This design was run with modified .lib files in place of the original ASAP7 PDK's. Gate delays, capacitances and power were changed (see the excerpt below), so these are not the results of the original ASAP7. The PDK's .lef, .gds and wire RC files are unchanged.

## src/rtl/alu_seq_pkg.sv

```systemverilog
// Opcodes, flag bit positions and FSM states shared by
// the byte-serial ALU and its 8-bit per-byte engine.
package alu_seq_pkg;

   localparam logic [4:0] OP_ADD  = 5'b00000;
   localparam logic [4:0] OP_ADC  = 5'b00001;
   localparam logic [4:0] OP_SUB  = 5'b00010;
   localparam logic [4:0] OP_SBC  = 5'b00011;
   localparam logic [4:0] OP_CP   = 5'b00100;
   localparam logic [4:0] OP_AND  = 5'b00101;
   localparam logic [4:0] OP_OR   = 5'b00110;
   localparam logic [4:0] OP_XOR  = 5'b00111;
   localparam logic [4:0] OP_INC  = 5'b10111;
   localparam logic [4:0] OP_DEC  = 5'b11000;
   localparam logic [4:0] OP_ADDW = 5'b11001;

   localparam int F_Z = 7;
   localparam int F_N = 6;
   localparam int F_H = 5;
   localparam int F_C = 4;

   typedef enum logic [1:0] {IDLE, BUSY, DONE} state_t;

   function automatic logic is_add(input logic [4:0] op);
      return op inside {OP_ADD, OP_ADC, OP_INC, OP_ADDW};
   endfunction

   function automatic logic is_sub(input logic [4:0] op);
      return op inside {OP_SUB, OP_SBC, OP_CP, OP_DEC};
   endfunction

   function automatic logic is_logic(input logic [4:0] op);
      return op inside {OP_AND, OP_OR, OP_XOR};
   endfunction

   function automatic logic is_incdec(input logic [4:0] op);
      return op inside {OP_INC, OP_DEC};
   endfunction

   // INC/DEC are built as +/- 0 with a forced carry-in
   function automatic logic first_cin(input logic [4:0] op,
                                      input logic [7:0] f);
      if (op == OP_ADC || op == OP_SBC) return f[F_C];
      if (is_incdec(op)) return 1'b1;
      return 1'b0;
   endfunction

endpackage

```

## src/rtl/alu_seq_alu8.sv

```systemverilog
// Combinational 8-bit ALU used as the per-byte engine
// of alu_seq; carry enters and leaves through flag bit C.
module alu8
   import alu_seq_pkg::*;
(
   input  logic [4:0] opcode,
   input  logic [7:0] a,
   input  logic [7:0] b,
   input  logic [7:0] flagsIn,
   output logic [7:0] res,
   output logic [7:0] flagsOut
);

   logic       cin;
   logic       h;
   logic       c;
   logic       n;
   logic       pass;
   logic [7:0] val;
   logic [3:0] unused_nib;
   logic       unused_lo;

   assign unused_lo = ^flagsIn[3:0];

   always_comb begin
      cin = (opcode == OP_ADC || opcode == OP_SBC) ?
            flagsIn[F_C] : 1'b0;
      val        = a;
      res        = a;
      h          = 1'b0;
      c          = 1'b0;
      n          = 1'b0;
      pass       = 1'b0;
      unused_nib = '0;
      unique case (opcode)
         OP_ADD, OP_ADC: begin
            {c, val} = {1'b0, a} + {1'b0, b} + {8'd0, cin};
            {h, unused_nib} = {1'b0, a[3:0]} + {1'b0, b[3:0]}
                              + {4'd0, cin};
            res = val;
         end
         OP_SUB, OP_SBC, OP_CP: begin
            {c, val} = {1'b0, a} - {1'b0, b} - {8'd0, cin};
            {h, unused_nib} = {1'b0, a[3:0]} - {1'b0, b[3:0]}
                              - {4'd0, cin};
            n   = 1'b1;
            res = (opcode == OP_CP) ? a : val;
         end
         OP_AND: begin
            val = a & b;
            h   = 1'b1;
            res = val;
         end
         OP_OR: begin
            val = a | b;
            res = val;
         end
         OP_XOR: begin
            val = a ^ b;
            res = val;
         end
         default: pass = 1'b1;
      endcase
      flagsOut = {val == 8'd0, n, h, c, 4'b0000};
      if (pass) flagsOut = {flagsIn[7:4], 4'b0000};
   end

endmodule

```

## src/rtl/alu_seq.sv

```systemverilog
// Byte-serial ALU: one alu8 pass per byte, LSB first,
// with a valid/ready request side and a held result side.
module alu_seq
   import alu_seq_pkg::*;
#(
   parameter int DATA_W = 16
)
(
   input  logic              clk,
   input  logic              rst,
   input  logic              in_valid,
   output logic              in_ready,
   input  logic [4:0]        opcode,
   input  logic [DATA_W-1:0] regA,
   input  logic [DATA_W-1:0] regB,
   input  logic [7:0]        flagsIn,
   output logic              out_valid,
   input  logic              out_ready,
   output logic [DATA_W-1:0] res,
   output logic [7:0]        flagsOut
);

   localparam int NBYTES = DATA_W / 8;
   localparam int IW = (NBYTES > 1) ? $clog2(NBYTES) : 1;

   state_t            state;
   state_t            state_n;
   logic [4:0]        op;
   logic [DATA_W-1:0] a_sh;
   logic [DATA_W-1:0] b_sh;
   logic [3:0]        f_hi;
   logic [IW-1:0]     idx;
   logic              carry;
   logic              zacc;
   logic              last;
   logic              known;
   logic              pass_a;
   logic              z_n;
   logic [4:0]        eng_op;
   logic [7:0]        eng_res;
   logic [7:0]        eng_flags;
   logic [7:0]        byte_res;
   logic [7:0]        flags_n;
   logic              unused_bits;

   assign unused_bits = ^{flagsIn[3:0], eng_flags[3:0]};

   always_ff @(posedge clk) begin
      if (rst) state <= IDLE;
      else     state <= state_n;
   end

   always_comb begin
      state_n = state;
      unique case (state)
         IDLE:    if (in_valid)  state_n = BUSY;
         BUSY:    if (last)      state_n = DONE;
         DONE:    if (out_ready) state_n = IDLE;
         default: state_n = IDLE;
      endcase
   end

   always_comb begin
      in_ready  = (state == IDLE);
      out_valid = (state == DONE);
   end

   always_comb begin
      last   = (idx == IW'(NBYTES - 1));
      known  = is_add(op) || is_sub(op) || is_logic(op);
      pass_a = !known || (op == OP_CP);
      unique case (1'b1)
         is_sub(op):   eng_op = OP_SBC;
         is_logic(op): eng_op = op;
         default:      eng_op = OP_ADC;
      endcase
   end

   alu8 u_alu8 (
      .opcode   (eng_op),
      .a        (a_sh[7:0]),
      .b        (b_sh[7:0]),
      .flagsIn  ({3'b000, carry, 4'b0000}),
      .res      (eng_res),
      .flagsOut (eng_flags)
   );

   always_comb begin
      byte_res = pass_a ? a_sh[7:0] : eng_res;
      z_n      = zacc & eng_flags[F_Z];
      flags_n  = {z_n, eng_flags[F_N], eng_flags[F_H],
                  eng_flags[F_C], 4'b0000};
      if (op == OP_ADDW)  flags_n[F_Z] = f_hi[F_Z-4];
      if (is_incdec(op))  flags_n[F_C] = f_hi[F_C-4];
      if (!known)         flags_n = {f_hi, 4'b0000};
   end

   // Operands shift right so the active byte is always [7:0]
   always_ff @(posedge clk) begin
      if (rst) begin
         op       <= OP_ADD;
         a_sh     <= '0;
         b_sh     <= '0;
         f_hi     <= '0;
         idx      <= '0;
         carry    <= 1'b0;
         zacc     <= 1'b0;
         res      <= '0;
         flagsOut <= '0;
      end else if (state == IDLE && in_valid) begin
         op    <= opcode;
         a_sh  <= regA;
         b_sh  <= is_incdec(opcode) ? '0 : regB;
         f_hi  <= flagsIn[7:4];
         idx   <= '0;
         carry <= first_cin(opcode, flagsIn);
         zacc  <= 1'b1;
      end else if (state == BUSY) begin
         a_sh  <= a_sh >> 8;
         b_sh  <= b_sh >> 8;
         idx   <= idx + 1'b1;
         carry <= eng_flags[F_C];
         zacc  <= z_n;
         res   <= (res >> 8) | (DATA_W'(byte_res) << (DATA_W - 8));
         if (last) flagsOut <= flags_n;
      end
   end

endmodule

```

## config.mk

```make
export PLATFORM = asap7
export DESIGN_NAME = alu_seq
export DESIGN_NICKNAME = d
export VERILOG_FILES = /design/src/rtl/alu_seq_pkg.sv /design/src/rtl/alu_seq_alu8.sv /design/src/rtl/alu_seq.sv
export SDC_FILE = /design/constraint.sdc
export NUM_CORES = 1
export LEC_CHECK = 0
export BUFFER_PORTS_ARGS = -buffer_cell BUFx2_ASAP7_75t_R
export CORE_MARGIN = 1
export CORE_UTILIZATION = 28
export CORNER = WC
export DETAILED_ROUTE_END_ITERATION = 7
export MAX_ROUTING_LAYER = M5
export SLEW_MARGIN = 20
export SYNTH_ARGS = -nofsm -noshare
export SYNTH_HDL_FRONTEND = slang
export SYNTH_SLANG_ARGS = --single-unit
export WC_NLDM_LIB_FILES = /design/modified/asap7sc7p5t_AO_RVT_SS_nldm_211120.lib /design/modified/asap7sc7p5t_INVBUF_RVT_SS_nldm_220122.lib /design/modified/asap7sc7p5t_OA_RVT_SS_nldm_211120.lib /design/modified/asap7sc7p5t_SIMPLE_RVT_SS_nldm_211120.lib /design/modified/asap7sc7p5t_SEQ_RVT_SS_nldm_220123.lib
```

## constraint.sdc

```tcl
# times in ps, capacitances in fF
create_clock -name clk -period 780 [get_ports clk]
set_input_delay 156 -clock clk [delete_from_list [all_inputs] [get_ports clk]]
set_output_delay 156 -clock clk [all_outputs]
set_load 0.5 [all_outputs]
```

## asap7_excerpts/config.mk

```make
# From asap7/config.mk (excerpt)
# A value set with ?= is a default, which the design's own settings replace.
export DONT_USE_CELLS          = *x1p*_ASAP7* *xp*_ASAP7*
export DONT_USE_CELLS          += SDF* ICG*
export MIN_ROUTING_LAYER       ?= M2
export MIN_CLK_ROUTING_LAYER   ?= M4
export MAX_ROUTING_LAYER       ?= M7
```

## asap7_excerpts/tech.lef

```lef
# From asap7/lef/asap7_tech_1x_201209.lef (excerpt)
LAYER M1
  TYPE ROUTING ;
  DIRECTION VERTICAL ;
  PITCH 0.036 ;
  WIDTH 0.018 ;
END M1
LAYER M2
  TYPE ROUTING ;
  DIRECTION HORIZONTAL ;
  WIDTH 0.018 ;
  PITCH 0.045 0.036 ;
END M2
LAYER M3
  TYPE ROUTING ;
  DIRECTION VERTICAL ;
  PITCH 0.036 ;
  WIDTH 0.018 ;
END M3
LAYER M4
  TYPE ROUTING ;
  DIRECTION HORIZONTAL ;
  PITCH 0.048 ;
  WIDTH 0.024 ;
END M4
LAYER M5
  TYPE ROUTING ;
  DIRECTION VERTICAL ;
  PITCH 0.048 ;
  WIDTH 0.024 ;
END M5
LAYER M6
  TYPE ROUTING ;
  DIRECTION HORIZONTAL ;
  PITCH 0.064 ;
  WIDTH 0.032 ;
END M6
LAYER M7
  TYPE ROUTING ;
  DIRECTION VERTICAL ;
  PITCH 0.064 ;
  WIDTH 0.032 ;
  TYPE ROUTING ;
  DIRECTION VERTICAL ;
END M7
# From asap7/lef/asap7sc7p5t_28_R_1x_220121a.lef (excerpt)
SITE asap7sc7p5t
  CLASS CORE ;
  SIZE 0.054 BY 0.270 ;
END asap7sc7p5t
```

## asap7_excerpts/setRC.tcl

```tcl
# From asap7/setRC.tcl (excerpt)
# kohm/um and fF/um, for estimates until the routed wires are extracted.
set_layer_rc -layer M2 -resistance 4.62311E-02 -capacitance 1.84542E-01
set_layer_rc -layer M3 -resistance 3.63251E-02 -capacitance 1.53955E-01
set_layer_rc -layer M4 -resistance 2.03083E-02 -capacitance 1.89434E-01
set_layer_rc -layer M5 -resistance 1.93005E-02 -capacitance 1.71593E-01
set_layer_rc -layer M6 -resistance 1.18619E-02 -capacitance 1.76146E-01
set_layer_rc -layer M7 -resistance 1.25311E-02 -capacitance 1.47030E-01
set_wire_rc -signal -resistance 3.23151E-02 -capacitance 1.73323E-01
set_wire_rc -clock -resistance 5.13971E-02 -capacitance 1.44549E-01
```

## asap7_excerpts/modified/cells.lib

```liberty
/* modified .lib (not the original values) */
/* An excerpt, not the whole library; the values are the modified ones that the flow read. It holds,
   for a selection of cell families, the type with the most instances after synthesis of run 1. Some
   cells of the worst setup path after synthesis of run 1 are included. Delay tables are given for
   some arcs of that path, cut to the rows and columns near its slews and loads. Of an arc's
   conditions, only those that set its delay on the path are kept. Further tables are examples, with
   their first few index points only. All files have the units and conditions of the first.
   Everything else is left out. */
/* /design/modified/asap7sc7p5t_AO_RVT_SS_nldm_211120.lib (modified) */
library (asap7sc7p5t_AO_RVT_SS_nldm_211120) {
  delay_model : table_lookup;
  capacitive_load_unit (1,ff);
  leakage_power_unit : "1pW";
  time_unit : "1ps";
  voltage_unit : "1V";
  input_threshold_pct_fall : 50;
  input_threshold_pct_rise : 50;
  nom_voltage : 0.63;
  output_threshold_pct_fall : 50;
  output_threshold_pct_rise : 50;
  slew_lower_threshold_pct_fall : 10;
  slew_lower_threshold_pct_rise : 10;
  slew_upper_threshold_pct_fall : 90;
  slew_upper_threshold_pct_rise : 90;
  lu_table_template (delay_template_7x7_x1) {
    variable_1 : input_net_transition;
    variable_2 : total_output_net_capacitance;
  }
  cell (AO21x1_ASAP7_75t_R) {
    area : 0.08748;
    leakage_power () {
      value : 1643.44;
    }
    pin (Y) {
      direction : output;
      function : "(A1 * A2) + (B)";
    }
    pin (A1) {
      direction : input;
      capacitance : 0.45791;
    }
    pin (A2) {
      direction : input;
      capacitance : 0.470144;
    }
    pin (B) {
      direction : input;
      capacitance : 0.470935;
    }
  }
  cell (AOI22x1_ASAP7_75t_R) {
    area : 0.1458;
    pin (Y) {
      direction : output;
      function : "(!A1 * !B1) + (!A1 * !B2) + (!A2 * !B1) + (!A2 * !B2)";
      timing () {
        related_pin : "B1";
        timing_sense : negative_unate;
        timing_type : combinational;
        when : "(!A1 * A2 * B2)";
        cell_rise (delay_template_7x7_x1) {
          index_1 ("5, 10, 20, 40");
          index_2 ("1.44, 2.88");
          values ( \
            "17.8864, 25.1231", \
            "19.0794, 26.3198", \
            "21.1638, 28.4058", \
            "25.1743, 32.4579" \
          );
        }
      }
    }
    pin (A1) {
      direction : input;
      capacitance : 0.879014;
    }
    pin (A2) {
      direction : input;
      capacitance : 0.99866;
    }
    pin (B1) {
      direction : input;
      capacitance : 0.802004;
    }
    pin (B2) {
      direction : input;
      capacitance : 0.924132;
    }
  }
}
/* /design/modified/asap7sc7p5t_INVBUF_RVT_SS_nldm_220122.lib (modified) */
library (asap7sc7p5t_INVBUF_RVT_SS_nldm_211120) {
  lu_table_template (delay_template_7x7_x1) {
    variable_1 : input_net_transition;
    variable_2 : total_output_net_capacitance;
  }
  power_lut_template (power_template_7x7_x1) {
    variable_1 : input_transition_time;
    variable_2 : total_output_net_capacitance;
  }
  cell (BUFx2_ASAP7_75t_R) {
    area : 0.0729;
    leakage_power () {
      value : 2998.58;
    }
    pin (Y) {
      direction : output;
      function : "A";
      internal_power () {
        related_pin : "A";
        rise_power (power_template_7x7_x1) {
          index_1 ("5, 10, 20");
          index_2 ("1.44, 2.88");
          values ( \
            "0.202662, 0.211893", \
            "0.199861, 0.208782", \
            "0.193696, 0.201256" \
          );
        }
      }
    }
    pin (A) {
      direction : input;
      capacitance : 0.48624;
    }
  }
  cell (BUFx6f_ASAP7_75t_R) {
    area : 0.1458;
    pin (Y) {
      direction : output;
      function : "A";
      timing () {
        related_pin : "A";
        timing_sense : positive_unate;
        timing_type : combinational;
        cell_fall (delay_template_7x7_x1) {
          index_1 ("20, 40, 80");
          index_2 ("2.88, 5.76");
          values ( \
            "38.0268, 42.4941", \
            "47.1092, 51.607", \
            "60.4833, 65.3193" \
          );
        }
      }
    }
    pin (A) {
      direction : input;
      capacitance : 1.07447;
    }
  }
  cell (INVx1_ASAP7_75t_R) {
    area : 0.04374;
    leakage_power () {
      value : 933.449;
    }
    pin (Y) {
      direction : output;
      function : "!A";
      timing () {
        related_pin : "A";
        timing_sense : negative_unate;
        timing_type : combinational;
        cell_rise (delay_template_7x7_x1) {
          index_1 ("5, 10");
          index_2 ("0.72, 1.44");
          values ( \
            "7.2533, 10.675", \
            "8.54502, 11.9903" \
          );
        }
      }
    }
    pin (A) {
      direction : input;
      capacitance : 0.538252;
    }
  }
}
/* /design/modified/asap7sc7p5t_OA_RVT_SS_nldm_211120.lib (modified) */
library (asap7sc7p5t_OA_RVT_SS_nldm_211120) {
  lu_table_template (delay_template_7x7_x1) {
    variable_1 : input_net_transition;
    variable_2 : total_output_net_capacitance;
  }
  power_lut_template (power_template_7x7_x1) {
    variable_1 : input_transition_time;
    variable_2 : total_output_net_capacitance;
  }
  cell (OA211x2_ASAP7_75t_R) {
    area : 0.11664;
    leakage_power () {
      value : 1997.8;
    }
    pin (Y) {
      direction : output;
      function : "(A1 * B * C) + (A2 * B * C)";
      timing () {
        related_pin : "A2";
        timing_sense : positive_unate;
        timing_type : combinational;
        cell_fall (delay_template_7x7_x1) {
          index_1 ("10, 20");
          index_2 ("1.44, 2.88, 5.76");
          values ( \
            "49.0064, 54.9998, 64.4806", \
            "51.4037, 57.3829, 66.9068" \
          );
        }
      }
      internal_power () {
        related_pin : "C";
        when : "(!A1 * A2 * B)";
        rise_power (power_template_7x7_x1) {
          index_1 ("5, 10, 20");
          index_2 ("1.44, 2.88");
          values ( \
            "0.245147, 0.251571", \
            "0.243994, 0.250437", \
            "0.241964, 0.248919" \
          );
        }
      }
    }
    pin (A1) {
      direction : input;
      capacitance : 0.416317;
    }
    pin (A2) {
      direction : input;
      capacitance : 0.442891;
    }
    pin (B) {
      direction : input;
      capacitance : 0.335747;
    }
    pin (C) {
      direction : input;
      capacitance : 0.345144;
    }
  }
}
/* /design/modified/asap7sc7p5t_SIMPLE_RVT_SS_nldm_211120.lib (modified) */
library (asap7sc7p5t_SIMPLE_RVT_SS_nldm_211120) {
  lu_table_template (delay_template_7x7_x1) {
    variable_1 : input_net_transition;
    variable_2 : total_output_net_capacitance;
  }
  cell (AND2x2_ASAP7_75t_R) {
    area : 0.08748;
    leakage_power () {
      value : 2981.17;
    }
    pin (Y) {
      direction : output;
      function : "(A * B)";
    }
    pin (A) {
      direction : input;
      capacitance : 0.447496;
    }
    pin (B) {
      direction : input;
      capacitance : 0.490388;
    }
  }
  cell (AND5x1_ASAP7_75t_R) {
    area : 0.11664;
    pin (Y) {
      direction : output;
      function : "(A * B * C * D * E)";
      timing () {
        related_pin : "D";
        timing_sense : positive_unate;
        timing_type : combinational;
        cell_fall (delay_template_7x7_x1) {
          index_1 ("10, 20, 40, 80");
          index_2 ("5.76, 11.52, 23.04");
          values ( \
            "40.9224, 60.3535, 98.9308", \
            "43.3537, 62.8021, 101.375", \
            "48.4261, 67.8713, 106.446", \
            "57.1523, 76.6155, 115.187" \
          );
        }
      }
    }
    pin (A) {
      direction : input;
      capacitance : 0.481024;
    }
    pin (B) {
      direction : input;
      capacitance : 0.433086;
    }
    pin (C) {
      direction : input;
      capacitance : 0.431762;
    }
    pin (D) {
      direction : input;
      capacitance : 0.431474;
    }
    pin (E) {
      direction : input;
      capacitance : 0.469494;
    }
  }
  cell (FAx1_ASAP7_75t_R) {
    area : 0.20412;
    pin (CON) {
      direction : output;
      function : "(!A * !B) + (!A * !CI) + (!B * !CI)";
      timing () {
        related_pin : "CI";
        timing_sense : negative_unate;
        timing_type : combinational;
        when : "(A * !B)";
        cell_fall (delay_template_7x7_x1) {
          index_1 ("10, 20, 40");
          index_2 ("1.44, 2.88");
          values ( \
            "29.5566, 43.1021", \
            "32.935, 46.4821", \
            "40.1714, 53.4035" \
          );
        }
      }
    }
    pin (SN) {
      direction : output;
      function : "(A * B * !CI) + (A * !B * CI) + (!A * B * CI) + (!A * !B * !CI)";
    }
    pin (A) {
      direction : input;
      capacitance : 1.93363;
    }
    pin (B) {
      direction : input;
      capacitance : 2.11574;
    }
    pin (CI) {
      direction : input;
      capacitance : 1.60551;
    }
  }
  cell (MAJx2_ASAP7_75t_R) {
    area : 0.13122;
    leakage_power () {
      value : 4062.88;
    }
    pin (Y) {
      direction : output;
      function : "(A * B) + (A * C) + (B * C)";
    }
    pin (A) {
      direction : input;
      capacitance : 0.639262;
    }
    pin (B) {
      direction : input;
      capacitance : 1.20316;
    }
    pin (C) {
      direction : input;
      capacitance : 1.01501;
    }
  }
  cell (NAND2x1_ASAP7_75t_R) {
    area : 0.08748;
    leakage_power () {
      value : 958.706;
    }
    pin (Y) {
      direction : output;
      function : "(!A) + (!B)";
      timing () {
        related_pin : "A";
        timing_sense : negative_unate;
        timing_type : combinational;
        cell_rise (delay_template_7x7_x1) {
          index_1 ("5, 10, 20");
          index_2 ("0.72, 1.44, 2.88");
          values ( \
            "11.0202, 14.5146, 21.3561", \
            "12.2307, 15.7551, 22.625", \
            "14.8352, 18.3382, 25.2083" \
          );
        }
      }
    }
    pin (A) {
      direction : input;
      capacitance : 0.961895;
    }
    pin (B) {
      direction : input;
      capacitance : 0.961422;
    }
  }
  cell (NOR2x1_ASAP7_75t_R) {
    area : 0.08748;
    leakage_power () {
      value : 1839.44;
    }
    pin (Y) {
      direction : output;
      function : "(!A * !B)";
      timing () {
        related_pin : "A";
        timing_sense : negative_unate;
        timing_type : combinational;
        cell_rise (delay_template_7x7_x1) {
          index_1 ("5, 10");
          index_2 ("0.72, 1.44, 2.88");
          values ( \
            "10.1796, 13.5742, 20.2893", \
            "11.3711, 14.7908, 21.5335" \
          );
        }
      }
    }
    pin (A) {
      direction : input;
      capacitance : 1.07183;
    }
    pin (B) {
      direction : input;
      capacitance : 1.08945;
    }
  }
  cell (OR2x2_ASAP7_75t_R) {
    area : 0.08748;
    pin (Y) {
      direction : output;
      function : "(A) + (B)";
      timing () {
        related_pin : "A";
        timing_sense : positive_unate;
        timing_type : combinational;
        cell_fall (delay_template_7x7_x1) {
          index_1 ("20, 40");
          index_2 ("1.44, 2.88");
          values ( \
            "30.3471, 34.3799", \
            "34.0982, 38.1054" \
          );
        }
      }
    }
    pin (A) {
      direction : input;
      capacitance : 0.487225;
    }
    pin (B) {
      direction : input;
      capacitance : 0.501426;
    }
  }
  cell (OR3x1_ASAP7_75t_R) {
    area : 0.08748;
    leakage_power () {
      value : 1345.95;
    }
    pin (Y) {
      direction : output;
      function : "(A) + (B) + (C)";
    }
    pin (A) {
      direction : input;
      capacitance : 0.565654;
    }
    pin (B) {
      direction : input;
      capacitance : 0.52623;
    }
    pin (C) {
      direction : input;
      capacitance : 0.526767;
    }
  }
  cell (TIELOx1_ASAP7_75t_R) {
    area : 0.04374;
    leakage_power () {
      value : 2.12721;
    }
    pin (L) {
      direction : output;
      function : "0";
    }
  }
  cell (XNOR2x2_ASAP7_75t_R) {
    area : 0.16038;
    leakage_power () {
      value : 5707.13;
    }
    pin (Y) {
      direction : output;
      function : "(A * B) + (!A * !B)";
      timing () {
        related_pin : "A";
        timing_sense : negative_unate;
        timing_type : combinational;
        when : "!B";
        cell_fall (delay_template_7x7_x1) {
          index_1 ("40, 80");
          index_2 ("1.44, 2.88");
          values ( \
            "50.9416, 55.4984", \
            "58.167, 62.7531" \
          );
        }
      }
    }
    pin (A) {
      direction : input;
      capacitance : 0.739797;
    }
    pin (B) {
      direction : input;
      capacitance : 0.704209;
    }
  }
}
/* /design/modified/asap7sc7p5t_SEQ_RVT_SS_nldm_220123.lib (modified) */
library (asap7sc7p5t_SEQ_RVT_SS_nldm_220123) {
  lu_table_template (delay_template_7x7) {
    variable_1 : input_net_transition;
    variable_2 : total_output_net_capacitance;
  }
  power_lut_template (passive_power_template_7x1) {
    variable_1 : input_transition_time;
  }
  cell (DFFHQNx1_ASAP7_75t_R) {
    area : 0.2916;
    leakage_power () {
      value : 4753.84;
    }
    pin (QN) {
      direction : output;
      function : "IQN";
      timing () {
        related_pin : "CLK";
        timing_sense : non_unate;
        timing_type : rising_edge;
        cell_fall (delay_template_7x7) {
          index_1 ("5, 10");
          index_2 ("0.72, 1.44");
          values ( \
            "68.2539, 76.479", \
            "70.0486, 78.2695" \
          );
        }
      }
    }
    pin (CLK) {
      direction : input;
      capacitance : 0.473436;
      internal_power () {
        when : "(!D * !QN)";
        fall_power (passive_power_template_7x1) {
          index_1 ("5, 10");
          values ( \
            "0.767213, 0.763638" \
          );
        }
      }
    }
    pin (D) {
      direction : input;
      capacitance : 0.55621;
    }
    ff (IQN,IQNN) {
      clocked_on : "CLK";
      next_state : "!D";
    }
  }
}
```

# results with the modified .lib
[Cells and area after synthesis of run 1, for the excerpt's cell types]
Cells by type
  DFFHQNx1: number 66, total area 19.246 µm²
  BUFx2: number 56, total area 4.082 µm²
  INVx1: number 54, total area 2.362 µm²
  NAND2x1: number 44, total area 3.849 µm²
  OA211x2: number 42, total area 4.899 µm²
  AO21x1: number 42, total area 3.674 µm²
  AND2x2: number 32, total area 2.799 µm²
  OR3x1: number 23, total area 2.012 µm²
  NOR2x1: number 18, total area 1.575 µm²
  OR2x2: number 12, total area 1.050 µm²
  BUFx6f: number 9, total area 1.312 µm²
  XNOR2x2: number 8, total area 1.283 µm²
  MAJx2: number 5, total area 0.656 µm²
  FAx1: number 3, total area 0.612 µm²
  AND5x1: number 2, total area 0.233 µm²
  AOI22x1: number 1, total area 0.146 µm²
  TIELOx1: number 1, total area 0.044 µm²
  other types (29): number 145, total area 18.444 µm²
  all cells: number 563, total area 68.278 µm²

[Worst setup path after synthesis of run 1, arc by arc]
Ideal clock, no wire load.
Start of the path
  path kind: register -> register
  launch clock arrival: 0.0 ps
Arcs
  DFFHQNx1: pins CLK -> QN, edge in and out rise -> fall, input slew 0.0 ps, fanout 1, load 1.07 fF, arc delay 70.5 ps, output arrival 70.5 ps
  BUFx6f: pins A -> Y, edge in and out fall -> fall, input slew 34.9 ps, fanout 10, load 5.60 fF, arc delay 49.0 ps, output arrival 119.5 ps
  OR2x2: pins A -> Y, edge in and out fall -> fall, input slew 22.7 ps, fanout 1, load 0.76 fF, arc delay 29.0 ps, output arrival 148.5 ps
  AO31x2: pins B -> Y, edge in and out fall -> fall, input slew 11.8 ps, fanout 5, load 2.53 fF, arc delay 27.4 ps, output arrival 175.9 ps
  AOI22x1: pins B1 -> Y, edge in and out fall -> rise, input slew 15.6 ps, fanout 1, load 1.60 fF, arc delay 21.0 ps, output arrival 197.0 ps
  FAx1: pins CI -> CON, edge in and out rise -> fall, input slew 31.5 ps, fanout 2, load 1.75 fF, arc delay 40.0 ps, output arrival 237.0 ps
  MAJx2: pins C -> Y, edge in and out fall -> fall, input slew 66.3 ps, fanout 3, load 2.19 fF, arc delay 62.6 ps, output arrival 299.5 ps
  OA222x2: pins C2 -> Y, edge in and out fall -> fall, input slew 24.3 ps, fanout 2, load 0.87 fF, arc delay 49.7 ps, output arrival 349.2 ps
  AO21x1: pins B -> Y, edge in and out fall -> fall, input slew 18.0 ps, fanout 1, load 1.61 fF, arc delay 31.6 ps, output arrival 380.8 ps
  FAx1: pins CI -> CON, edge in and out fall -> rise, input slew 18.8 ps, fanout 1, load 0.74 fF, arc delay 33.5 ps, output arrival 414.3 ps
  XNOR2x2: pins A -> Y, edge in and out rise -> fall, input slew 58.2 ps, fanout 1, load 0.42 fF, arc delay 51.0 ps, output arrival 465.3 ps
  OA22x2: pins B1 -> Y, edge in and out fall -> fall, input slew 11.4 ps, fanout 1, load 0.34 fF, arc delay 36.2 ps, output arrival 501.5 ps
  OA211x2: pins C -> Y, edge in and out fall -> fall, input slew 13.1 ps, fanout 2, load 0.87 fF, arc delay 54.3 ps, output arrival 555.8 ps
  AND5x1: pins D -> Y, edge in and out fall -> fall, input slew 21.2 ps, fanout 2, load 0.89 fF, arc delay 27.2 ps, output arrival 583.0 ps
  OA211x2: pins A2 -> Y, edge in and out fall -> fall, input slew 11.0 ps, fanout 1, load 1.07 fF, arc delay 47.7 ps, output arrival 630.8 ps
  BUFx6f: pins A -> Y, edge in and out fall -> fall, input slew 22.2 ps, fanout 1, load 0.55 fF, arc delay 35.4 ps, output arrival 666.2 ps
End of the path
  arrival time: 666.2 ps
  data required time: 771.5 ps
  path slack: 105.3 ps

# results with the modified .lib
==> summary.md, run 1 <==
| Metric | Value |
|---|---|
| Hold Crit Depth | 3 |
| RR Endpoint | zacc |
| Setup TNS | 0 ps |
| Max-cap violations | 0 |
| Sequential area share after synthesis | 0.282 |
| Post-synthesis cell area | 68.3 sq um |
| Final setup viols | 0 |
| Hold Crit Start | regB[2] |
| Clock buffer depth | 2 |
| Leak | roughly 1100 nW |
| Startpoint types | register |
| Critical path endpoint category | register |
| Most frequent cells in the layout | BUFx2 (67), DFFHQNx1 (66), INVx1 (54) |
| PD cells | 4490 nW/um^2 |
| RR Startpoint | op[4] |
| Yosys Warn Count | 1 |
| Setup CP Type | register to register |
| Post-CTS Setup Inserts | 0 |
| Final hold violations | 0 |
| Clk_skew | slightly above 9 ps |
| Post-synth top flop | DFFHQNx1 |
| Num CTS Buffers | 9 |
| Area Overhead vs Synth | 6.45% |
| Fin util | 0.304 |
| Max Slew Vio Count | 0 |
| Async set-or-reset flop fraction in the synthesized netlist | 0 |
| Detailed Routing Iterations Pass 1 | 4 |
| Largest net degree at the start of global routing | 27 |
| M4 Routed Length | roughly 110 um |
| First-pass GRT wire length | about 2500 um |
| Wire length on M3 | 798 um |
| Cells after synthesis | 563 |
| GR Overflow Total | 0 |
| Critical Path RT | roughly 900 ps |
| Core area | about 240 sq um |
| RSZ-0062 raised after global routing | false |
| Hold slack | approximately 55 ps |
| Port-buffer cells | between 60 and 70 |
| Hold buffer count at CTS | 0 |
| GRT Total Usage | 0.0821 |
| Die Y | approximately 18 um |
| Largest area contributor in the netlist | DFFHQNx1 |
| Largest cells by area after synthesis | DFFHQNx1 (28%), OA211x2 (7.2%), BUFx2 (6.0%) |
| Vias in the first global route | 4706 |
| Reg clk slew, reported paths | roughly 47 ps |
| # placed instances | between 600 and 700 |
| Post-route DRC | 0 |
| Via density | around 7.2 |
| Max Used Layer | M5 |
| Syn avg cell area | ~0.12 sq um |
| Outcome | completed |
| Htree depth | 3 |
| Clk Latency, worst-skew pair | ~130 ps |
| IO Count | 75 |
| Setup ws final | approximately 110 ps |
| Most common cell after layout, fill and taps aside | BUFx2 |
| Row count | 57 |
| Antenna viol nets, final | 0 |
| Final WL | about 1600 um |
| Die Span X | roughly 18 um |
| # diodes | 0 |
| GPL Wtd Cong | 0.625 |
| Tcrit/Tclk final | 0.862 |
| Share of cells above drive strength 1 | 0.402 |
| Area share of the largest cell type after synthesis | 0.282 |
| Min Tclk post-route | slightly below 700 ps |
| Max-slew headroom | 0.280 |
| Worst r2r path cells | 13 |
| Peak VDD IR | 1070 uV |
| Wire per inst | approximately 2.3 um |
| F_max | about 1500 MHz |
| CP arrival | about 800 ps |
| Final #Nets | 630 |
| Root buffer cell | BUFx4 |
| Hold EP | b_sh[2] |
| Worst Hold Class | input port to register |
| Post-synthesis register bit count | 66 |
| Slew @ Worst Pin | about 230 ps |
| Synth cell types | 46 |
| M2 WL | between 600 and 700 um |
| Starting DRT DRC Count | roughly 170 |
| Via count | 5006 |
| Fillers | 1130 |
| Clk sinks | between 60 and 70 |
| Number of cells upsized or downsized after cts | 0 |
| Die ar. | about 310 sq um |
| Setup WS pre-CTS | about 120 ps |
| Post-Layout Cell Count | roughly 700 |
| Detailed placement HPWL | roughly 1200 um |
| CTS tree | done |
| Flop-to-flop setup slack | about 110 ps |
| Crit path max fanout | 7 |
| Starting Density | 0.285 |
## registers in the layout (all words and copies together), names as in the netlist
signal	flops
b_sh	16
carry	1
flagsOut	4
zacc	1
f_hi	4
idx	1
res	16
op	5
state	2
a_sh	16
## layer usage
metal | vias to the layer above | GRT usage
M1 | 1969 | -
M4 | 68 | 0.0125
M6 | 0 | -
M3 | 273 | 0.131
M5 | 0 | 0.0217
M7 | - | -
M2 | 2696 | 0.141
## worst max-delay path, cell delays in order, from the launching register on
cell,delay (ps)
DFFHQNx1,123
AND2x4,38
AO31x2,29
AOI22x1,23
FAx1,44
MAJx2,66
OA222x2,54
AO21x1,33
FAx1,35
XNOR2x2,52
OA22x2,37
OA211x2,57
AND5x1,29
OA211x2,46
## Yosys cell counts, types with 5 or more instances
library cell	count
OA211x2	42
AO221x1	11
XNOR2x2	8
NAND2x1	44
AO21x1	42
AND2x2	32
XNOR2x1	5
BUFx2	56
INVx1	54
BUFx6f	9
BUFx3	6
DFFHQNx1	66
OR4x1	9
OAI21x1	6
OA21x2	19
OR2x2	12
AO32x1	11
XOR2x2	5
AOI21x1	15
OR3x1	23
AND4x1	6
AOI211x1	9
NOR2x1	18
AND3x1	10
MAJx2	5
## how the worst max path moves through the flow
stage / startpoint / to / slack, ps / depth (start not counted)
floorplan: b_sh[0] / zacc / 105 / 15
global placement: op[4] / zacc / 120 / 13
detailed placement: op[4] / zacc / 118 / 13
CTS: op[4] / zacc / 113 / 13
global route: op[2] / zacc / 92 / 13
finish: op[4] / zacc / 108 / 13
## power by group
group          switching (mW)  total, mW  internal, mW
Sequential            0.00798      0.157         0.149
Clock                  0.0288     0.0636        0.0347
Combinational          0.0393      0.105        0.0653
## cell families after synthesis
| logic type | count (synthesis) | share of synthesized area |
|---|---|---|
| buf+inv | 129 | 0.126 |
| fa+ha+maj | 8 | 0.0186 |
| xor+xnor | 19 | 0.0459 |
| compound gates | 174 | 0.305 |
| other cells | 1 | 0.000641 |
| simple gates | 166 | 0.222 |
| flops | 66 | 0.282 |
## through the flow
| step | instance area, sq um | power (mW) |
|---|---|---|
| finish | 72.7 | 0.326 |
| global route | 72.7 | 0.335 |
| CTS | 72.7 | 0.327 |
| detailed placement | 71.2 | 0.268 |
| global placement | 71.2 | 0.269 |
| floorplan | 68.4 | 0.261 |
## layout make-up
class	count	area (sq um)	share of cell area
multi-input combinational	367	40.4	0.556
clock inverter	2	0.160	0.00221
sequential	66	19.2	0.265
tap	114	3.32	0.0457
tie	4	0.175	0.00241
inverter	57	2.57	0.0353
timing repair buffer	73	5.48	0.0754
clock buffer	13	1.34	0.0185
No activity file was read; power rests on OpenSTA's default activity.
==> run 2: changes to the inputs <==
- MAX_ROUTING_LAYER: M5 -> unset
- SYNTH_HIERARCHICAL: unset -> 1
- SYNTH_MINIMUM_KEEP_SIZE: unset -> 0
# results with the modified .lib
==> run 2 against run 1 <==
Worst setup slack lost 92 ps; total power shrank 3.0%; non-clock buffer count grew 5; synthesized cell count grew 3.2%; first-iteration DRC count shrank 13%; maximum frequency shrank 12%; via count grew 0.16%; critical path type unchanged; critical endpoint is now flagsOut[7]; largest cell class unchanged; highest routed layer is now M6.
==> summary.md, run 2 <==
| Metric | Value |
|---|---|
| Htree depth | 3 |
| Worst path max stage delay | 108 ps |
| Post-synthesis cell area | slightly below 70 sq um |
| Switch share | 0.241 |
| RSZ-0062 raised after global routing | true |
| Slew @ Worst Pin | a little over 200 ps |
| Starting DRT DRC Count | around 150 |
| GRT Total Usage | 0.0576 |
| Peak VDD IR | between 1000 and 1500 uV |
| Most frequent cells in the layout | INVx1 (90), DFFHQNx1 (66), BUFx2 (66) |
| Die Y | 17.5 um |
| Yosys Warn Count | 33 |
| Most common cell after layout, fill and taps aside | INVx1 |
| Via count | 5014 |
| PD cells | about 4300 nW/um^2 |
| Max Slew Vio Count | 0 |
| Int Power | between 0.2 and 0.25 mW |
| First-pass GRT wire length | about 2200 um |
| CP arrival | around 870 ps |
| Cells after synthesis | ~580 |
| Slowest stage cell, crit path | DFFHQNx1 |
| IO Count | 75 |
| Crit path max fanout | 5 |
| Clock buffer depth | 2 |
| Combinational share of power | 0.313 |
| GR Overflow Total | 0 |
| Final WL | roughly 1500 um |
| # diodes | 0 |
| Vias in the first global route | 4483 |
| Hold buffer count at CTS | 0 |
| Via density | 6.77 |
| Post-route DRC | 0 |
| Tcrit/Tclk final | 0.980 |
| Starting Density | 0.283 |
| Startpoint types | register |
| Root buffer cell | BUFx4 |
| Hold slack | between 50 and 60 ps |
| Clk sinks | between 60 and 70 |
| Critical Path RT | slightly below 900 ps |
| Antenna viol nets, final | 0 |
| Die ar. | 306 sq um |
| Num CTS Buffers | 9 |
| Final #Nets | between 600 and 700 |
| CTS tree | done |
| Leak | around 1100 nW |
| Setup WS pre-CTS | between 20 and 30 ps |
| Outcome | completed |
| Detailed Routing Iterations Pass 1 | 5 |
| Port-buffer cells | 66 |
| Final hold violations | 0 |
| Psw | 0.0763 mW |
| Clock power frac | 0.204 |
| Syn avg cell area | ~0.12 sq um |
| Share of cells above drive strength 1 | 0.335 |
| Critical path launch point | op[1] |
| Wire per inst | 1.96 um |
| Min Tclk post-route | 764 ps |
| Clk_skew | 10.4 ps |
| Critical path endpoint category | register |
| Die Span X | ~18 um |
| GPL Wtd Cong | about 0.55 |
| Sequential group share of total power | 0.484 |
| Setup TNS | 0 ps |
| RR Startpoint | op[1] |
| Largest regs | a_sh (16), b_sh (16), res (16) |
| Final setup viols | 0 |
| Hold Crit Start | regB[2] |
| Largest net degree at the start of global routing | 39 |
| Reg clk slew, reported paths | around 52 ps |
| Max-cap violations | 0 |
| Setup ws final | roughly 16 ps |
| Area Overhead vs Synth | 9.23% |
| Clk Latency, worst-skew pair | between 100 and 150 ps |
| Crit path cell chain | NAND2x1 -> AND4x1 -> INVx2 -> AND2x2 -> AND3x2 -> FAx1 -> INVx1 -> FAx1 -> MAJx2 -> AO221x1 -> AO21x2 -> FAx1 -> AO31x2 -> AND5x1 -> AO32x1 -> AND2x2 -> AO21x1 -> OA21x2 |
| Max-slew headroom | 0.367 |
| Setup CP Type | register to register |
| F_max | between 1000 and 1500 MHz |
| Row count | 57 |
| Core area | around 240 sq um |
| Worst Hold Class | input port to register |
| Most frequent CP cell | FAx1 |
| Detailed placement HPWL | approximately 1100 um |
==> run 2: routing by layer <==
| metal | part of all wire | up-vias | wire (um) | GRT usage |
|---|---|---|---|---|
| M1 | - | 2019 | - | - |
| M2 | 0.45 | 2675 | 652 | 0.145 |
| M3 | 0.43 | 274 | 626 | 0.103 |
| M4 | 0.095 | 44 | 138 | 0.0231 |
| M5 | 0.023 | 2 | 34 | 0.0112 |
| M6 | 0.0021 | 0 | 3 | 0 |
| M7 | 0 | - | 0 | 0 |
==> run 2: stage by stage <==
step                      power, mW  instances  area (sq um)  utilization
after global routing          0.325        741          73.5        0.309
after global placement        0.254        719          71.2        0.300
after detailed placement      0.254        719          71.2        0.300
final                         0.317        741          73.5        0.309
after CTS                     0.314        735          72.8        0.306
after floorplan               0.249        594          68.0            -
==> run 2: what timing repair did <==
| item | CTS | global route |
|---|---|---|
| setup buffers | 0 | 4 |
| gates resized for setup | 0 | 2 |
| setup endpoints to repair | 0 | 2 |
==> run 2: layout make-up <==
type,instances,area [sq um]
fillers,1131,164
multi-input cells,360,38.6
flip-flops and latches,66,19.2
repair buffers,78,6.04
inverters,92,4.05
well taps,114,3.32
clock buffers,10,1.04
tie cells,15,0.656
clock inverters,6,0.583
==> run 2: final timing paths <==
check | endpoint | slack [ps] | depth (start not counted)
min reg2reg | flagsOut[5] | 78 | 1
min | b_sh[2] | 52 | 3
max | flagsOut[7] | 16 | 18
max reg2reg | flagsOut[7] | 16 | 18
==> run 2: power groups by stage <==
stage / Clock [mW] / Combinational, mW / Sequential [mW]
2_1_floorplan: 0 / 0.0911 / 0.158
3_3_place_gp: 0 / 0.0954 / 0.159
3_5_place_dp: 0 / 0.0955 / 0.159
4_1_cts: 0.0657 / 0.0957 / 0.153
5_1_grt: 0.0685 / 0.103 / 0.154
6_report: 0.0644 / 0.0990 / 0.153
==> run 2: worst max-delay path, delay by kind of cell (launching register included) <==
kind	cells	cell delay (ps)
AO/OA/AOI/OAI	6	192
adder cells (fa/ha/maj)	4	226
buffers and inverters	2	36
flip-flops	1	108
AND/OR/NAND/NOR	6	177
==> run 3: changes to the inputs <==
- ABC_AREA: unset -> 1
# results with the modified .lib
==> run 3 against run 2 <==
Routed wire length grew 3.0%; critical path type unchanged; largest power group unchanged; register-to-register slack improved by 17 ps; global-route usage hardly changed; clock-buffer cell count stayed put; combinational power is 18% higher.
==> summary.md, run 3 <==
| Metric | Value |
|---|---|
| Outcome | completed |
| Crit path cell chain | OR4x1 -> OR2x2 -> AND5x2 -> FAx1 -> INVx1 -> FAx1 -> NAND2x1 -> AND2x2 -> AOI21x1 -> NAND2x1 -> AND2x2 -> INVx1 -> FAx1 -> NAND3x1 -> NOR2x1 -> AOI21x1 -> INVx2 -> NAND3x1 -> OAI21x1 -> OA21x2 -> OA21x2 |
| CTS tree | done |
| Most frequent CP cell | FAx1 |
| Root buffer cell | BUFx4 |
| Syn avg cell area | about 0.11 sq um |
| Flop-to-flop setup slack | approximately 33 ps |
| Antenna viol nets, final | 0 |
| Vias in the first global route | ~4900 |
| Most common cell after layout, fill and taps aside | INVx1 |
| Num CTS Buffers | 9 |
| Post-Layout Cell Count | about 840 |
| GRT Total Usage | 0.0571 |
| IO Count | 75 |
| Most frequent cells in the layout | INVx1 (121), DFFHQNx1 (66), BUFx2 (66) |
| Htree depth | 3 |
| Fillers | 1271 |
| Wire per inst | roughly 1.8 um |
| Max Slew Vio Count | 0 |
| Post-route DRC | 0 |
| Peak VDD IR | about 1100 uV |
| First-pass GRT wire length | 2370 um |
| Starting DRT DRC Count | 81 |
| Port-buffer cells | 66 |
| GPL Wtd Cong | 0.556 |
| Reg clk slew, reported paths | a little under 50 ps |
| Core area | between 200 and 300 sq um |
| Crit path max fanout | 4 |
| Clk sinks | 66 |
| Critical path endpoint category | register |
| Startpoint types | register |
| Slowest stage cell, crit path | FAx1 |
| Via count | just over 5000 |
| Min Tclk post-route | approximately 750 ps |
| RSZ-0062 raised after global routing | false |
| Worst r2r path cells | 21 |
| Final #Nets | 771 |
| # diodes | 0 |
| Max-slew headroom | 0.347 |
| Detailed Routing Iterations Pass 1 | 2 |
| Die Y | ~18 um |
| Area Overhead vs Synth | 13.0% |
| Critical Path RT | slightly above 900 ps |
| Die ar. | ~330 sq um |
| Die Span X | roughly 18 um |
| Final setup viols | 0 |
| Worst path max stage delay | about 110 ps |
| Hold slack | approximately 64 ps |
| CP arrival | approximately 900 ps |
| Setup CP Type | register to register |
| GR Overflow Total | 0 |
| Largest regs | a_sh (16), b_sh (16), res (16) |
| Final WL | approximately 1500 um |
| Slew @ Worst Pin | ~210 ps |
| PD cells | between 4000 and 5000 nW/um^2 |
| # placed instances | approximately 800 |
| F_max | 1340 MHz |
| Starting Density | 0.284 |
| Post-synthesis cell area | between 70 and 80 sq um |
| Clock buffer depth | 2 |
| Tcrit/Tclk final | 0.958 |
| Clk_skew | approximately 7.4 ps |
| Post-Layout Inst Area | 82.0 sq um |
| Yosys Warn Count | 33 |
| Final hold violations | 0 |
| Max-cap violations | 0 |
| Detailed placement HPWL | 1190 um |
| Leak | 1190 nW |
| DP Area | approximately 80 sq um |
| Largest net degree at the start of global routing | 51 |
| Row count | between 50 and 60 |
| Worst Hold Class | input port to register |
| Total power draw | between 0.3 and 0.4 mW |
| Setup TNS | 0 ps |
| Cells after synthesis | approximately 640 |
| Hold buffer count at CTS | 0 |
| Hold Crit Depth | 2 |
| Share of cells above drive strength 1 | 0.343 |
| Via density | a little over 6 |
| Clk Latency, worst-skew pair | between 100 and 150 ps |
-- run 3: cell count changes in the layout (fill, tap and decap cells not counted), sizes merged, moves of 9 or more --
cell / delta
AND2: +10
AO21: -14
AO221: -13
AOI21: +26
INV: +43
NAND2: +38
NAND3: +16
NOR2: +30
OA21: +38
OA211: -21
OR3: -33
XNOR2: -9
XOR2: +10
-- run 3: layout make-up --
class,instances,area (sq um),share of cell area
multi-input cells,412,45.1,0.550
clock buffers,10,1.04,0.0126
well taps,118,3.44,0.0420
tie cells,14,0.612,0.00747
flip-flops and latches,66,19.2,0.235
clock inverters,6,0.583,0.00711
repair buffers,78,5.86,0.0715
inverters,135,6.15,0.0750
-- run 3: where the power goes --
group	total (mW)	switching, mW	internal [mW]
registers	0.152	0.00333	0.149
clock network	0.0647	0.0325	0.0322
logic	0.117	0.0554	0.0608
-- run 3: metrics by stage --
stage / setup slack [ps] / utilization
6_report: 33.1 / 0.321
5_1_grt: 0.432 / 0.321
4_1_cts: 16.9 / 0.319
3_5_place_dp: 26.5 / 0.312
3_3_place_gp: 32.2 / 0.312
2_1_floorplan: 7.56 / -
-- run 3: what timing repair did --
action | 4_1_cts | 5_1_grt
endpoints found under the setup margin | 0 | 1
gates resized for setup | 0 | 2
hold endpoints to repair | 0 | 0
setup buffers | 0 | 4
-- run 3: worst paths after layout --
| check | startpoint | endpoint |
|---|---|---|
| setup / recovery | op[1] | zacc |
| hold / removal | flagsIn[5] | f_hi[1] |
| setup reg to reg | op[1] | zacc |
| hold reg to reg | res[9] | res[1] |
-- run 3: critical path, delay by kind of cell, from the launching register on --
kind | cells | cell delay [ps]
flops | 1 | 109
simple gates | 10 | 261
fa+ha+maj | 3 | 196
buf+inv | 3 | 47
compound gates | 5 | 130
-- run 3: per-layer routing --
metal	track usage	wire (um)
M3	0.115	732
M6	0	0
M2	0.131	654
M5	0.0176	46
M7	0	0
M4	0.0148	64
